==> src/rtl/carfield_apb_map_pkg.sv <==
// Peripheral APB address map for the Carfield Periph window, plus the responder FSM states.
package carfield_apb_map_pkg;

    localparam int unsigned NumApbSlots = 5;

    typedef struct packed {
        logic [31:0] idx;
        logic [31:0] base;
        logic [31:0] size;
    } rule_t;

    localparam logic [31:0] CanBase                 = 32'h2000_1000;
    localparam logic [31:0] CanSize                 = 32'h0000_1000;
    localparam logic [31:0] SystemTimerBase         = 32'h2000_4000;
    localparam logic [31:0] SystemTimerSize         = 32'h0000_1000;
    localparam logic [31:0] SystemAdvancedTimerBase = 32'h2000_5000;
    localparam logic [31:0] SystemAdvancedTimerSize = 32'h0000_1000;
    localparam logic [31:0] SystemWatchdogBase      = 32'h2000_7000;
    localparam logic [31:0] SystemWatchdogSize      = 32'h0000_1000;
    localparam logic [31:0] HyperBusBase            = 32'h2000_9000;
    localparam logic [31:0] HyperBusSize            = 32'h0000_1000;

    // Concatenation is MSB-first, so slot 0 (CAN) lands at Map[0].
    localparam rule_t [NumApbSlots-1:0] Map = {
        rule_t'{32'd4, HyperBusBase,            HyperBusSize},
        rule_t'{32'd3, SystemWatchdogBase,      SystemWatchdogSize},
        rule_t'{32'd2, SystemAdvancedTimerBase, SystemAdvancedTimerSize},
        rule_t'{32'd1, SystemTimerBase,         SystemTimerSize},
        rule_t'{32'd0, CanBase,                 CanSize}
    };

    typedef enum logic [2:0] {
        IDLE,
        SETUP,
        ACCESS,
        ERR,
        RESP
    } state_e;

    function automatic logic [15:0] sat_inc16(input logic [15:0] v);
        return (v == '1) ? v : v + 16'd1;
    endfunction

endpackage

==> src/rtl/carfield_apb_addr_decode.sv <==
// Combinational first-match address decoder; the lowest map entry wins on overlap.
module carfield_apb_addr_decode
    import carfield_apb_map_pkg::*;
#(
    parameter int unsigned           NumSlots  = NumApbSlots,
    parameter int unsigned           AddrWidth = 32,
    parameter int unsigned           IdxWidth  = 3,
    parameter rule_t [NumSlots-1:0]  AddrMap   = Map
) (
    input  logic [AddrWidth-1:0] addr,
    output logic                 hit,
    output logic [IdxWidth-1:0]  idx
);

    logic [AddrWidth:0] a;
    logic [AddrWidth:0] lo;
    logic [AddrWidth:0] hi;

    // One extra bit keeps base+size from wrapping at the top of the address space.
    always_comb begin
        hit = 1'b0;
        idx = '0;
        a   = {1'b0, addr};
        lo  = '0;
        hi  = '0;
        for (int unsigned i = 0; i < NumSlots; i++) begin
            lo = {1'b0, AddrWidth'(AddrMap[i].base)};
            hi = lo + {1'b0, AddrWidth'(AddrMap[i].size)};
            if (!hit && (AddrMap[i].size != '0) && (a >= lo) && (a < hi)) begin
                hit = 1'b1;
                idx = IdxWidth'(AddrMap[i].idx);
            end
        end
    end

endmodule

==> src/rtl/carfield_apb_periph_responder.sv <==
// APB target fanning the Periph window out to per-peripheral APB slots, with decode
// error and per-transfer timeout reporting.
module carfield_apb_periph_responder
    import carfield_apb_map_pkg::*;
#(
    parameter int unsigned                 NumSlots      = NumApbSlots,
    parameter int unsigned                 AddrWidth     = 32,
    parameter int unsigned                 DataWidth     = 32,
    parameter int unsigned                 TimeoutCycles = 256,
    parameter logic [DataWidth-1:0]        ErrData       = DataWidth'(32'hBADC_AB1E),
    parameter rule_t [NumSlots-1:0]        AddrMap       = Map
) (
    input  logic                               clk_i,
    input  logic                               rst_i,
    input  logic                               slv_psel_i,
    input  logic                               slv_penable_i,
    input  logic                               slv_pwrite_i,
    input  logic [AddrWidth-1:0]               slv_paddr_i,
    input  logic [DataWidth-1:0]               slv_pwdata_i,
    input  logic [DataWidth/8-1:0]             slv_pstrb_i,
    input  logic [2:0]                         slv_pprot_i,
    output logic [DataWidth-1:0]               slv_prdata_o,
    output logic                               slv_pready_o,
    output logic                               slv_pslverr_o,
    input  logic [NumSlots-1:0]                slot_en_i,
    output logic [NumSlots-1:0]                mst_psel_o,
    output logic                               mst_penable_o,
    output logic                               mst_pwrite_o,
    output logic [AddrWidth-1:0]               mst_paddr_o,
    output logic [DataWidth-1:0]               mst_pwdata_o,
    output logic [DataWidth/8-1:0]             mst_pstrb_o,
    output logic [2:0]                         mst_pprot_o,
    input  logic [NumSlots-1:0][DataWidth-1:0] mst_prdata_i,
    input  logic [NumSlots-1:0]                mst_pready_i,
    input  logic [NumSlots-1:0]                mst_pslverr_i,
    output logic                               decode_err_o,
    output logic                               timeout_o,
    output logic [15:0]                        err_cnt_o
);

    localparam int unsigned IdxW   = (NumSlots > 1) ? $clog2(NumSlots) : 1;
    localparam int unsigned TimerW = $clog2(TimeoutCycles);

    state_e            state;
    logic [IdxW-1:0]   idx_q;
    logic [TimerW-1:0] timer;
    logic              dec_hit;
    logic [IdxW-1:0]   dec_idx;
    logic              req;
    logic              slot_ok;

    carfield_apb_addr_decode #(
        .NumSlots (NumSlots),
        .AddrWidth(AddrWidth),
        .IdxWidth (IdxW),
        .AddrMap  (AddrMap)
    ) i_decode (
        .addr(slv_paddr_i),
        .hit (dec_hit),
        .idx (dec_idx)
    );

    assign req     = slv_psel_i & ~slv_penable_i;
    assign slot_ok = dec_hit & slot_en_i[dec_idx];

    always_ff @(posedge clk_i) begin
        if (rst_i) begin
            state         <= IDLE;
            idx_q         <= '0;
            timer         <= '0;
            slv_prdata_o  <= '0;
            slv_pready_o  <= 1'b0;
            slv_pslverr_o <= 1'b0;
            mst_psel_o    <= '0;
            mst_penable_o <= 1'b0;
            mst_pwrite_o  <= 1'b0;
            mst_paddr_o   <= '0;
            mst_pwdata_o  <= '0;
            mst_pstrb_o   <= '0;
            mst_pprot_o   <= '0;
            decode_err_o  <= 1'b0;
            timeout_o     <= 1'b0;
            err_cnt_o     <= '0;
        end else begin
            decode_err_o <= 1'b0;
            timeout_o    <= 1'b0;
            case (state)
                IDLE: begin
                    if (req) begin
                        mst_pwrite_o <= slv_pwrite_i;
                        mst_paddr_o  <= slv_paddr_i;
                        mst_pwdata_o <= slv_pwdata_i;
                        mst_pstrb_o  <= slv_pstrb_i;
                        mst_pprot_o  <= slv_pprot_i;
                        idx_q        <= dec_idx;
                        if (slot_ok) begin
                            mst_psel_o <= NumSlots'(1) << dec_idx;
                            state      <= SETUP;
                        end else begin
                            decode_err_o <= 1'b1;
                            err_cnt_o    <= sat_inc16(err_cnt_o);
                            state        <= ERR;
                        end
                    end
                end
                SETUP: begin
                    mst_penable_o <= 1'b1;
                    timer         <= '0;
                    state         <= ACCESS;
                end
                ACCESS: begin
                    if (mst_pready_i[idx_q]) begin
                        mst_psel_o    <= '0;
                        mst_penable_o <= 1'b0;
                        slv_prdata_o  <= mst_prdata_i[idx_q];
                        slv_pslverr_o <= mst_pslverr_i[idx_q];
                        slv_pready_o  <= 1'b1;
                        state         <= RESP;
                    end else if (timer == TimerW'(TimeoutCycles - 1)) begin
                        mst_psel_o    <= '0;
                        mst_penable_o <= 1'b0;
                        slv_prdata_o  <= ErrData;
                        slv_pslverr_o <= 1'b1;
                        slv_pready_o  <= 1'b1;
                        timeout_o     <= 1'b1;
                        err_cnt_o     <= sat_inc16(err_cnt_o);
                        state         <= RESP;
                    end else begin
                        timer <= timer + 1'b1;
                    end
                end
                ERR: begin
                    slv_prdata_o  <= ErrData;
                    slv_pslverr_o <= 1'b1;
                    slv_pready_o  <= 1'b1;
                    state         <= RESP;
                end
                RESP: begin
                    slv_prdata_o  <= '0;
                    slv_pslverr_o <= 1'b0;
                    slv_pready_o  <= 1'b0;
                    state         <= IDLE;
                end
                default: state <= IDLE;
            endcase
        end
    end

endmodule

==> config.mk <==
export PLATFORM = asap7
export DESIGN_NAME = carfield_apb_periph_responder
export DESIGN_NICKNAME = d
export VERILOG_FILES = /design/src/rtl/carfield_apb_map_pkg.sv /design/src/rtl/carfield_apb_addr_decode.sv /design/src/rtl/carfield_apb_periph_responder.sv
export SDC_FILE = /design/constraint.sdc
export NUM_CORES = 1
export LEC_CHECK = 0
export BUFFER_PORTS_ARGS = -buffer_cell BUFx2_ASAP7_75t_R
export CAP_MARGIN = 0
export CORE_MARGIN = 1
export CORE_UTILIZATION = 55
export CORNER = TC
export DETAILED_ROUTE_END_ITERATION = 16
export PLACE_DENSITY_LB_ADDON = 0.25
export REMOVE_ABC_BUFFERS = 1
export SLEW_MARGIN = 20
export SYNTH_ARGS = -nofsm -noshare
export SYNTH_HDL_FRONTEND = slang
export SYNTH_HIERARCHICAL = 1
export SYNTH_MINIMUM_KEEP_SIZE = 0
export SYNTH_SLANG_ARGS = --single-unit
==> constraint.sdc <==
# times in ps, capacitances in fF
create_clock -name clk_i -period 785 [get_ports clk_i]
set_input_delay 78.5 -clock clk_i [delete_from_list [all_inputs] [get_ports clk_i]]
set_output_delay 78.5 -clock clk_i [all_outputs]
set_load 5 [all_outputs]
# After elaboration in Yosys (flattened, before gate mapping)
# Cells that the tools add are included.
[classes]
n_addsub = 2
bitwise = 6
n_div = 0
shifts = 1
eq_ne = 13
mux = 49
reduce_logical = 26
multipliers = 0
magnitude_cmp = 12
[op_table]
columns = ["op", "n"]
rows = [
  ["32-bit by 30-bit >= comparator with 1-bit output (second input constant)", 5],
  ["32-bit by 30-bit < comparator with 1-bit output (second input constant)", 5],
  ["32-bit binary-select mux with 3-bit select", 1],
  ["32-bit two-way mux", 3],
  ["32-bit case mux with 3 select lines", 1],
  ["16-bit two-way mux", 5],
  ["16-bit case mux with 2 select lines", 1],
  ["5-bit two-way mux", 4],
  ["3-bit two-way mux", 6],
  ["16-bit by 1-bit adder with 16-bit output (second input constant)", 1],
  ["16-bit equality test (second input constant)", 1],
  ["1-bit two-way mux", 16],
  ["8-bit two-way mux", 2],
  ["8-bit case mux with 2 select lines", 1],
  ["2-bit inequality test (second input constant)", 6],
  ["3-bit case mux with 4 select lines", 1],
  ["5-bit case mux with 2 select lines", 1],
  ["1-bit binary-select mux with 3-bit select", 3],
  ["1-bit logical AND", 9],
  ["8-bit by 1-bit adder with 8-bit output (second input constant)", 1],
  ["8-bit equality test (second input constant)", 1],
  ["3-bit by 4-bit < comparator with 1-bit output (second input constant)", 2],
  ["2-bit AND reduction", 4],
  ["3-bit by 2-bit equality test with 1-bit output (second input constant)", 2],
  ["17 further kinds", 27],
]
[word_totals]
reg_bits = 144
latch_bits = 0
mem_bits_rw = 0
mem_bits_ro = 0
n_memories = 0

# Longest topological paths before layout
# Gate-level depths: netlist (run 1).
[logic_depth]
ltp_word = 25
mapped_depth = 12
ltp_nobuf = 11

# Hierarchy
# The synthesis (run 1) kept the hierarchy.
[modules_own_cells]
columns = ["module", "n_inst", "cells_per_inst", "area_each_um2", "seq_area_each_um2"]
rows = [
  ["carfield_apb_periph_responder", 1, 1042, 120.212, 41.990],
  ["carfield_apb_addr_decode", 1, 20, 1.939, 0.000],
]

# Worst setup path before layout (run 1)
# No wires, ideal clock.
[synth_path]
path_type = "input to register"
startpoint = "input slv_paddr_i[18]"
endpoint = "register err_cnt_o[10]"
arrival_ps = 469.3
n_path_buf = 1
required_ps = 767.1
stages = 12
slack_ps = 297.8
setup_time_ps = 17.9
cell_sequence = "OR4x1 -> OR5x1 -> NOR2x1 -> AND4x2 -> INVx1 -> OA211x2 -> AO32x1 -> OA31x2 -> NAND3x1 -> BUFx2 -> OA21x2 -> OA21x2"
[synth_between]
elab_chain_cells = 24
elab_cells_between_ends = 37
classes_between = "10 x order compare; 1 x eq/ne; 11 x mux; 1 x bitwise; 14 x reduce/logical"
[synth_lines]
columns = ["item", "line_no", "text"]
rows = [
  ["from (decl)", "carfield_apb_periph_responder.sv:18", "input logic [AddrWidth-1:0] slv_paddr_i,"],
  ["32-bit by 30-bit >= comparator with 1-bit output / 32-bit by 30-bit < comparator with 1-bit output (equally long branches)", "carfield_apb_addr_decode.sv:29", "if (!hit && (AddrMap[i].size != '0) && (a >= lo) && (a < hi)) begin"],
  ["1-bit logical AND", "carfield_apb_addr_decode.sv:29", ""],
  ["1-bit two-way mux", "carfield_apb_addr_decode.sv:29", ""],
  ["1-bit zero test", "carfield_apb_addr_decode.sv:29", ""],
  ["1-bit logical AND (2 in a row)", "carfield_apb_addr_decode.sv:29", ""],
  ["1-bit two-way mux", "carfield_apb_addr_decode.sv:29", ""],
  ["1-bit zero test", "carfield_apb_addr_decode.sv:29", ""],
  ["1-bit logical AND (2 in a row)", "carfield_apb_addr_decode.sv:29", ""],
  ["[... 6 more ...]", "n/a", ""],
  ["1-bit logical AND (2 in a row)", "carfield_apb_addr_decode.sv:29", ""],
  ["3-bit two-way mux *", "carfield_apb_addr_decode.sv:29", ""],
  ["named net dec_idx[1]", "carfield_apb_periph_responder.sv:48", "logic [IdxW-1:0] dec_idx;"],
  ["1-bit binary-select mux with 3-bit select *", "carfield_apb_periph_responder.sv:64", "assign slot_ok = dec_hit & slot_en_i[dec_idx];"],
  ["1-bit two-way mux (implied by the code) *", "carfield_apb_periph_responder.sv:64", ""],
  ["1-bit AND *", "carfield_apb_periph_responder.sv:64", ""],
  ["2-bit inequality test (no source line) *", "n/a", ""],
  ["5-bit AND reduction (no source line) *", "n/a", ""],
  ["to (signal assigned)", "carfield_apb_periph_responder.sv:101", "err_cnt_o <= sat_inc16(err_cnt_o);"],
  ["to (signal assigned)", "carfield_apb_periph_responder.sv:126", "err_cnt_o <= sat_inc16(err_cnt_o);"],
  ["to (decl)", "carfield_apb_periph_responder.sv:38", "output logic [15:0] err_cnt_o"],
]
# The timed path passes the listed nets; every way through them passes the cells marked *. The select of a mux whose other input is x is not followed.
# A chain may end at the register's enable or synchronous reset.

# Worst setup path after layout (run 1)
[layout_path]
startpoint = "register idx_q[2]"
endpoint = "register slv_prdata_o[26]"
[layout_between]
elab_chain_cells = 4
elab_cells_between_ends = 8
classes_between = "1 x eq/ne; 6 x mux; 1 x reduce/logical"
[layout_lines]
columns = ["item", "line_no", "text"]
rows = [
  ["from (decl)", "carfield_apb_periph_responder.sv:45", "logic [IdxW-1:0] idx_q;"],
  ["from (signal assigned)", "carfield_apb_periph_responder.sv:95", "idx_q <= dec_idx;"],
  ["32-bit binary-select mux with 3-bit select / 1-bit binary-select mux with 3-bit select (equally long branches)", "carfield_apb_periph_responder.sv:115, carfield_apb_periph_responder.sv:112", ""],
  ["32-bit two-way mux (implied by the code) / 1-bit two-way mux (equally long branches)", "carfield_apb_periph_responder.sv:115, carfield_apb_periph_responder.sv:112", ""],
  ["32-bit two-way mux / 3-bit inequality test (equally long branches)", "n/a", ""],
  ["32-bit case mux with 3 select lines / 2-bit AND reduction (equally long branches)", "n/a", ""],
  ["to (signal assigned)", "carfield_apb_periph_responder.sv:115", "slv_prdata_o <= mst_prdata_i[idx_q];"],
  ["to (signal assigned)", "carfield_apb_periph_responder.sv:122", "slv_prdata_o <= ErrData;"],
  ["to (signal assigned)", "carfield_apb_periph_responder.sv:133", "slv_prdata_o <= ErrData;"],
  ["to (decl)", "carfield_apb_periph_responder.sv:22", "output logic [DataWidth-1:0] slv_prdata_o,"],
]
# Parallel ways exist; a longest one is shown, timed or not. The select of a mux whose other input is x is not followed.

==> impl_metrics.yaml, run 1 <==
job:
  maxCapViolCount: 0
cells_and_area:
  design_area_um2: 155
  nNetsFinal: 1639
  final_util_pct: 71.5
  drive_above_1_share_pct: 50.1
  area_growth_pct: 26.8
  diodes: 0
timing:
  setup_viol: 0
  fin_skew_ps: 5.56
  slew_violations: 0
  rsz0062_at_grt: "false"
  hold_viol_final: 0
  setup_tns_ps: 0
  period_share_pct: 76.8
  fin_crit_ps: 602
  worst_pin_slew_ps: 229
  fmax_mhz: 1660
  relSlewSlack_pct: 28.3
run_status:
  outcome: "complete, no violations"
critical_path:
  crit_type: "reg -> reg"
  path_max_fanout: 48
  crit_arrival_ps: 664
  critPathLaunchType: "register"
  cp.required_ps: 846
  end_kind: "register"
drt:
  first_pass_iters: 4
  wl_per_cell_um: 2.11
  ant_nets: 0
  drt_iter0_drc: 225
  vias_per_cell: 7.13
  route.detailed.drc: 0
  drt-total-wl_um: 3180
  vias: 10800
synth:
  synth_area_leaders: "DFFHQNx1 (34%), OA211x2 (14%), INVx1 (8.8%)"
  yosysUniqueCellTypes: 37
  ys.flop_type: "DFFHQNx1"
  synth_seq_cells: 144
  synth.yosys.warnings: 33
  synth_commonest_cells: "INVx1 (245), DFFHQNx1 (144), OA211x2 (143)"
  yosys.area.top_type: "DFFHQNx1"
  yosys.area_share.xor_xnor_pct: 0.788
  async_flop_share_pct: 0
  postSynthCellCount: 1062
  seq_area_frac_synth_pct: 34.4
  syn_area_um2: 122
  synth_top_area_share_pct: 34.4
  synth_comb_area_leader: "compound AO/OA/AOI/OAI gates"
  synthAdderAreaFrac_pct: 0.107
  synth-compound-area-share_pct: 27.0
  synth_area_per_cell_um2: 0.115
  synth-simple-area-share_pct: 23.8
  post-synth-top-count-cell: "INVx1"
place:
  place_area_um2: 148
  gp_congestion: 0.585
  io_buffers: 380
  dp_hpwl_um: 2410
floorplanning:
  die_w_um: 16.9
  die_area_um2: 286
  placementRows: 54
  die_h_um: 16.9
  io_pins: 381
  initial_core_util_pct: 56.4
  core_region_area_um2: 217
clock_tree:
  cts.sinks: 144
  worstSkewPairLatency_ps: 84
  cts_setup_buffers: 0
  clk_path_buf_depth: 2
  clk_pin_slew_ps: 17
  cts.repair.resized: 0
  htreeDepth: 4
  root_buffer: "BUFx4"
  tritoncts: "built"
  cts_buffers: 17
  hold_buffers: 0
min_path:
  hold_path_class: "in -> reg"
global_route:
  grt_start_max_net_pins: 78
  gr-total-overflow: 0
  grt_pass1_vias: 10300
  track_usage_pct: 13.1
  grt_pass1_wl_um: 4900
power_and_ir_drop:
  ir_drop_v: 0.00231
  power_density_nw_per_um2: 5000
  p_leak_nw: 139
[layer usage]
| layer | vias up | GRT usage [%] | wire [µm] |
|---|---|---|---|
| M7 | - | 0 | 0 |
| M6 | 0 | 0 | 0 |
| M5 | 2 | 6.63 | 282 |
| M4 | 282 | 7.22 | 449 |
| M3 | 846 | 24.5 | 1430 |
| M2 | 5434 | 26.6 | 1020 |
| M1 | 4196 | - | - |
[flip-flops by register name, indices dropped and copies added (netlist names), 3 cells and up]
signal,flops
state,3
err_cnt_o,16
mst_paddr_o,32
mst_pstrb_o,4
idx_q,3
timer,8
slv_prdata_o,32
mst_pwdata_o,32
mst_psel_o,5
mst_pprot_o,3
[kinds of logic (layout without fill, tap and decap cells)]
group / Yosys count / after routing
AO/OA/AOI/OAI: 268 / 268
XOR/XNOR: 6 / 6
buffers and inverters: 328 / 667
AND/OR/NAND/NOR: 315 / 315
flip-flops: 144 / 144
adder cells (fa/ha/maj): 1 / 1
[layout make-up]
class                   count  area [µm²]
fillers                  1193        61.7
clock inverters             5       0.481
well taps                 108        3.15
flip-flops and latches    144        42.0
inverters                 246        10.8
repair buffers            389        29.0
multi-input cells         590        63.2
clock buffers              27        6.27
[worst max-delay path, stage by stage, from the launching register on]
cell,delay [ps]
DFFHQNx2,57
BUFx3,60
INVx1,112
AND3x1,50
AO31x2,64
OAI21x1,26
AND2x2,89
OR4x1,69
AOI21x1,15
[path summary, 6_finish.rpt]
kind                                         to                   from  cells past startpoint  slack [ps]
setup / recovery  slv_prdata_o[26]$_SDFFE_PP0P_  idx_q[2]$_SDFFE_PP0P_                      8         183
hold / removal     mst_pwdata_o[8]$_SDFFE_PP0P_        slv_pwdata_i[8]                      2          26
setup reg to reg  slv_prdata_o[26]$_SDFFE_PP0P_  idx_q[2]$_SDFFE_PP0P_                      8         183
hold reg to reg           timer[7]$_SDFFE_PP0P_  timer[7]$_SDFFE_PP0P_                      1          53
[per-stage QoR]
step / std cells / power (mW) / hold slack [ps] / setup WS [ps]
final: 1509 / 0.775 / 25.6 / 183
after global routing: 1509 / 0.794 / 19.4 / 171
after CTS: 1509 / 0.776 / 23.3 / 203
after detailed placement: 1477 / 0.517 / 53.6 / 211
after global placement: 1475 / 0.514 / 52.0 / 218
after floorplan: 980 / 0.454 / 50.0 / -72.5
[power breakdown]
part           internal [mW]  switching, mW  total (mW)  leakage, nW
Combinational          0.111          0.134       0.245         97.1
Sequential             0.254         0.0120       0.266         32.2
Clock                  0.172         0.0910       0.263         10.2
Total                  0.538          0.237       0.775          139
[cell usage in the layout (no fill, tap or decap), types with 17 or more instances in the layout]
cell type	synthesis	routed
AND3x1	17	17
AO32x1	22	22
AOI21x1	35	35
AOI221x1	20	20
BUFx10	0	18
BUFx2	77	381
DFFHQNx1	144	142
INVx1	245	244
NAND2x1	96	96
OA211x2	143	143
OA21x2	21	21
OR2x2	82	82
OR3x1	49	49
OR4x1	23	23
Note: power is estimated with default switching activity, not from simulation.
==> run 2, diff against run 1 <==
--- a/config.mk
+++ b/config.mk
@@ -5,10 +5,11 @@
 export SDC_FILE = /design/constraint.sdc
 export NUM_CORES = 1
 export LEC_CHECK = 0
+export ABC_AREA = 1
 export BUFFER_PORTS_ARGS = -buffer_cell BUFx2_ASAP7_75t_R
 export CAP_MARGIN = 0
 export CORE_MARGIN = 1
-export CORE_UTILIZATION = 55
+export CORE_UTILIZATION = 47
 export CORNER = TC
 export DETAILED_ROUTE_END_ITERATION = 16
 export PLACE_DENSITY_LB_ADDON = 0.25
==> constraint.sdc (replaced) <==
# times in ps, capacitances in fF
create_clock -name clk_i -period 495 [get_ports clk_i]
set_input_delay 49.5 -clock clk_i [delete_from_list [all_inputs] [get_ports clk_i]]
set_output_delay 49.5 -clock clk_i [all_outputs]
set_load 5 [all_outputs]
==> impl_metrics.yaml, run 2 <==
cells_and_area:
  seq_area_um2: 42.0
  top_regs: "mst_paddr_o: 32 flops, mst_pwdata_o: 32 flops, slv_prdata_o: 32 flops"
  multi_input_area_um2: 82.2
  n_fill_cell: 1468
  final_cell_mix: "BUFx2 (516), INVx1 (181), OA21x2 (180), DFFHQNx1 (142), NOR2x1 (141)"
  area_growth_pct: 32.3
  fin_cells: 1790
  final_util_pct: 63.2
  nNetsFinal: 1902
  diodes: 0
  layout.cells.most_common: "BUFx2"
  drive_above_1_share_pct: 48.1
min_path:
  hold_end: "mst_paddr_o[21]$_SDFFE_PP0P_"
  min_from: "slv_paddr_i[21]"
  hold_path_depth: 3
  hold_path_class: "in -> reg"
power_and_ir_drop:
  switching_power_mw: 0.643
  clock_power_share_pct: 24.5
  power_density_nw_per_um2: 8450
  p_seq_share_pct: 30.5
  fin_total_pwr_mw: 1.56
  share_comb_of_total_power_pct: 45.0
  p_int_mw: 0.916
  p_leak_nw: 169
  swShare_pct: 41.3
  ir_drop_v: 0.00283
critical_path:
  crit_type: "reg -> reg"
  path_max_fanout: 25
  r2r_slack_ps: 88
  rr_startpoint: "idx_q[0]$_SDFFE_PP0P_"
  crit_arrival_ps: 483
  r2r-end: "slv_prdata_o[26]$_SDFFE_PP0P_"
  cp.required_ps: 571
  critPathLaunchType: "register"
  ff2ff_path_depth: 10
  end_kind: "register"
global_route:
  grt_pass1_vias: 11200
  grt_pass1_wl_um: 5510
  grt_start_max_net_pins: 79
  track_usage_pct: 11.5
  gr-total-overflow: 0
floorplanning:
  core_region_area_um2: 292
  initial_core_util_pct: 47.8
  die_w_um: 19.2
  io_pins: 381
  die_h_um: 19.2
  placementRows: 63
  die_area_um2: 370
clock_tree:
  tritoncts: "built"
  cts_setup_buffers: 0
  htreeDepth: 4
  root_buffer: "BUFx4"
  cts_buffers: 17
  clk_path_buf_depth: 2
  clk_pin_slew_ps: 19
  worstSkewPairLatency_ps: 87
  cts.sinks: 144
synth:
  synth_seq_cells: 144
  synth_area_leaders: "DFFHQNx1 (30%), OA21x2 (13%), NOR2x1 (8.8%)"
  yosys.area.top_type: "DFFHQNx1"
  post-synth-top-count-cell: "INVx1"
  synth-compound-area-share_pct: 35.5
  synth_comb_area_leader: "compound AO/OA/AOI/OAI gates"
  synth_top_area_share_pct: 30.1
  async_flop_share_pct: 0
  synth-simple-area-share_pct: 22.0
  postSynthCellCount: 1182
  syn_area_um2: 140
  synthAdderAreaFrac_pct: 0
  yosys.area_share.xor_xnor_pct: 1.38
  synth.yosys.warnings: 33
  synth_area_per_cell_um2: 0.118
  synth_commonest_cells: "INVx1 (184), OA21x2 (180), DFFHQNx1 (144)"
  seq_area_frac_synth_pct: 30.1
  yosysUniqueCellTypes: 32
  ys.flop_type: "DFFHQNx1"
place:
  gp_congestion: 0.583
  io_buffers: 380
  dp_hpwl_um: 2560
  dp_cells: 1620
timing:
  setup_viol: 0
  fmax_mhz: 2460
  fin_crit_ps: 407
  rsz0062_at_grt: "false"
  slew_violations: 0
  worst_pin_slew_ps: 235
  fin_skew_ps: 8.44
  hold_viol_final: 0
  period_share_pct: 82.1
  relSlewSlack_pct: 26.4
run_status:
  outcome: "complete, no violations"
drt:
  wl_per_cell_um: 2.04
  vias: 12100
  drt_iter0_drc: 221
  route.detailed.drc: 0
  drt-total-wl_um: 3650
  ant_nets: 0
  first_pass_iters: 3
  vias_per_cell: 6.78
job:
  maxCapViolCount: 0
-- run 2: cell types whose count changed in the layout (fill, tap and decap cells not counted), sizes merged, moves of 57 or more --
cell   change
INV       -57
BUF      +142
OR2       -82
NAND2     -68
OA211    -143
OAI21     +96
OA21     +159
AO21      +58
NOR2     +138
-- run 2: power groups by stage --
stage / Clock [mW] / Combinational (mW) / Sequential (mW)
floorplan: 0 / 0.518 / 0.499
global placement: 0 / 0.673 / 0.488
detailed placement: 0 / 0.681 / 0.489
CTS: 0.384 / 0.698 / 0.476
global route: 0.397 / 0.732 / 0.478
finish: 0.383 / 0.702 / 0.475
-- run 2: worst max-delay path by stage --
| stage | from | to | slack (ps) | depth (start not counted) |
|---|---|---|---|---|
| after global routing | idx_q[0]$_SDFFE_PP0P_ | slv_prdata_o[12]$_SDFFE_PP0P_ | 63 | 10 |
| final | idx_q[0]$_SDFFE_PP0P_ | slv_prdata_o[26]$_SDFFE_PP0P_ | 88 | 10 |
| after floorplan | idx_q[0]$_SDFFE_PP0P_ | slv_prdata_o[11]$_SDFFE_PP0P_ | -625 | 8 |
| after CTS | idx_q[0]$_SDFFE_PP0P_ | slv_prdata_o[26]$_SDFFE_PP0P_ | 82 | 10 |
| after global placement | slv_paddr_i[22] | err_cnt_o[0]$_SDFFE_PP0P_ | 79 | 17 |
| after detailed placement | slv_paddr_i[22] | err_cnt_o[12]$_SDFFE_PP0P_ | 77 | 17 |
-- run 2: logic make-up (layout without fill, tap and decap cells) --
group / count (synthesis) / in the layout
AO/OA/AOI/OAI: 458 / 458
AND/OR/NAND/NOR: 289 / 289
flip-flops: 144 / 144
buffers and inverters: 279 / 761
XOR/XNOR: 12 / 12
-- run 2: metrics by stage --
step                cell area, µm²  hold slack [ps]  setup TNS [ps]  setup slack (ps)
CTS                            182          0.00146               0              81.9
floorplan                      133             44.2          -34460              -625
global route                   185             1.20               0              62.6
global placement               166             59.4               0              79.4
finish                         185             4.79               0              88.4
detailed placement             166             60.4               0              77.4
-- run 2: final cells by class --
cell class	count	share of cell area, %
Multi-Input combinational cell	759	44.6
Clock buffer	19	2.30
Timing Repair Buffer	539	21.9
Clock inverter	13	1.89
Inverter	190	4.58
Tap cell	126	1.99
Sequential cell	144	22.8
-- run 2: critical path, stage by stage (launching register included) --
cell and delay, ps:
DFFHQNx2 66, BUFx6f 36, OAI21x1 28, NOR2x1 17, OAI21x1 21, NAND2x2 16, BUFx3 43, NAND2x1 89
NOR2x1 36, NOR2x1 17, NOR2x1 15
-- run 2: repair_timing --
action,4_1_cts,5_1_grt
hold buffers,111,25
endpoints found under the hold margin,72,25
gates resized for setup,0,0
-- run 2: routing by layer --
metal | vias up | part of all wire (%) | wire (µm) | track usage, %
M7 | - | 0.14 | 5 | 0.154
M6 | 2 | 0 | 0 | 0
M5 | 4 | 6.3 | 229 | 4.08
M4 | 231 | 14 | 525 | 6.09
M3 | 839 | 44 | 1610 | 20.8
M2 | 6252 | 35 | 1280 | 25.7
M1 | 4805 | - | - | -
==> run 3, diff against run 2 <==
--- a/config.mk
+++ b/config.mk
@@ -9,7 +9,7 @@
 export BUFFER_PORTS_ARGS = -buffer_cell BUFx2_ASAP7_75t_R
 export CAP_MARGIN = 0
 export CORE_MARGIN = 1
-export CORE_UTILIZATION = 47
+export CORE_UTILIZATION = 52
 export CORNER = TC
 export DETAILED_ROUTE_END_ITERATION = 16
 export PLACE_DENSITY_LB_ADDON = 0.25
==> constraint.sdc (replaced) <==
# times in ps, capacitances in fF
create_clock -name clk_i -period 380 [get_ports clk_i]
set_input_delay 38 -clock clk_i [delete_from_list [all_inputs] [get_ports clk_i]]
set_output_delay 38 -clock clk_i [all_outputs]
set_load 5 [all_outputs]
==> impl_metrics.yaml, run 3 (same netlist as run 2, synthesis figures left out) <==
run_status:
  outcome: "complete, no violations"
floorplanning:
  placementRows: 60
  die_h_um: 18.4
  die_area_um2: 338
  core_region_area_um2: 264
  initial_core_util_pct: 52.8
  die_w_um: 18.4
  io_pins: 381
critical_path:
  cp_slowest_cell: "DFFHQNx2"
  critPathLaunchType: "register"
  path_common_cell: "NOR2x1"
  ff2ff_path_depth: 9
  rr_startpoint: "idx_q[0]$_SDFFE_PP0P_"
  end_kind: "register"
  crit_arrival_ps: 418
  crit_type: "reg -> reg"
  cp_top_family: "flip-flops"
  path_max_fanout: 57
  path_cells: "INVx2 -> NOR2x1 -> NOR2x1 -> OAI21x1 -> NAND2x2 -> OAI21x1 -> BUFx6f -> AO21x1 -> NOR2x1"
  cp.required_ps: 449
  r2r-end: "slv_prdata_o[23]$_SDFFE_PP0P_"
  crit_buf_inv: 2
  r2r_slack_ps: 31
  cpPeakStageDelay_ps: 77
cells_and_area:
  top_regs: "mst_paddr_o: 32 flops, mst_pwdata_o: 32 flops, slv_prdata_o: 32 flops"
  design_area_um2: 185
  area_growth_pct: 32.3
  drive_above_1_share_pct: 48.7
  nNetsFinal: 1923
  final_cell_mix: "BUFx2 (528), INVx1 (181), OA21x2 (180), DFFHQNx1 (142), NOR2x1 (141)"
  diodes: 0
  layout.cells.most_common: "BUFx2"
power_and_ir_drop:
  ir_drop_v: 0.00586
  p_leak_nw: 170
  power_density_nw_per_um2: 10900
drt:
  wl_per_cell_um: 2.01
  vias: 12300
  route.detailed.drc: 0
  drt_iter0_drc: 212
  ant_nets: 0
  vias_per_cell: 6.81
  drt-total-wl_um: 3640
  first_pass_iters: 4
clock_tree:
  clk_path_buf_depth: 2
  clk_pin_slew_ps: 20
  cts_buffers: 17
  tritoncts: "built"
  hold_buffers: 148
  htreeDepth: 4
  root_buffer: "BUFx4"
  cts.sinks: 144
  worstSkewPairLatency_ps: 84
  cts.repair.resized: 0
  cts_setup_buffers: 0
global_route:
  grt_pass1_wl_um: 5750
  gr-total-overflow: 0
  grt_util_m2_pct: 28.4
  gr-usage-m4_pct: 6.32
  grtUsagem3_pct: 23.8
  grt_start_max_net_pins: 79
  grt_pass1_vias: 11700
  track_usage_pct: 12.8
  grt-busiest-layer: "M2"
place:
  dp_hpwl_um: 2580
  gp_congestion: 0.584
  place_area_um2: 167
  io_buffers: 380
  place_ws_ps: -3.31
timing:
  setup_ws_ps: 31.5
  fin_skew_ps: 6.38
  relSlewSlack_pct: 22.9
  setup_viol: 0
  fin_crit_ps: 349
  period_share_pct: 91.7
  hold_viol_final: 0
  fmax_mhz: 2870
  worst_pin_slew_ps: 247
  rsz0062_at_grt: "false"
  slew_violations: 0
min_path:
  min_from: "slv_paddr_i[7]"
  hold_path_depth: 4
  hold_path_class: "in -> reg"
  hold_end: "mst_paddr_o[7]$_SDFFE_PP0P_"
job:
  maxCapViolCount: 0
[run 3: changes by cell type in the layout (fill, tap and decap cells not counted), sizes merged]
cell,delta
CKINVDC,-4
BUF,+22
INV,+3
[run 3: how the worst max path moves through the flow]
stage                                               end  cells after the start  slack (ps)             startpoint
final                     slv_prdata_o[23]$_SDFFE_PP0P_                      9          31  idx_q[0]$_SDFFE_PP0P_
after CTS                 slv_prdata_o[26]$_SDFFE_PP0P_                      8          47  idx_q[1]$_SDFFE_PP0P_
after floorplan           slv_prdata_o[11]$_SDFFE_PP0P_                      8        -740  idx_q[0]$_SDFFE_PP0P_
after global routing       slv_prdata_o[1]$_SDFFE_PP0P_                      9          13  idx_q[0]$_SDFFE_PP0P_
after detailed placement      err_cnt_o[6]$_SDFFE_PP0P_                     17          -3        slv_paddr_i[26]
after global placement        err_cnt_o[1]$_SDFFE_PP0P_                     18           6        slv_paddr_i[29]
[run 3: where the power goes]
group	total, mW	leakage [nW]	switching (mW)	internal, mW
sequential	0.621	32.2	0.0378	0.583
clock	0.473	8.25	0.211	0.262
combinational	0.918	129	0.569	0.349
[run 3: layout make-up]
type | count | area (µm²)
fillers | 1339 | 79.5
clock inverters | 12 | 2.36
clock buffers | 20 | 4.36
repair buffers | 560 | 41.7
inverters | 190 | 8.46
well taps | 120 | 3.50
multi-input cells | 759 | 82.2
flip-flops and latches | 144 | 42.0
[run 3: metal layers]
metal,vias to the layer above,wire [µm]
M7,-,0
M6,0,0
M5,2,226
M4,239,491
M3,893,1620
M2,6308,1300
M1,4847,-
[run 3: per-stage QoR]
stage / hold slack, ps / power [mW] / setup TNS (ps) / util [%] / instances
after floorplan: 32.7 / 1.33 / -50790 / - / 1093
after global placement: 59.9 / 1.52 / 0 / 63.3 / 1625
after detailed placement: 61.1 / 1.53 / -40.0 / 63.3 / 1625
after CTS: 2.62 / 2.01 / 0 / 69.9 / 1805
after global routing: 2.41 / 2.07 / 0 / 69.9 / 1805
final: 6.79 / 2.01 / 0 / 69.9 / 1805
[run 3: worst register-to-register path: stages (launching register included)]
cell and delay (ps):
DFFHQNx2 77, INVx2 34, NOR2x1 25, NOR2x1 17
OAI21x1 15, NAND2x2 24, OAI21x1 17, BUFx6f 37
AO21x1 79, NOR2x1 11
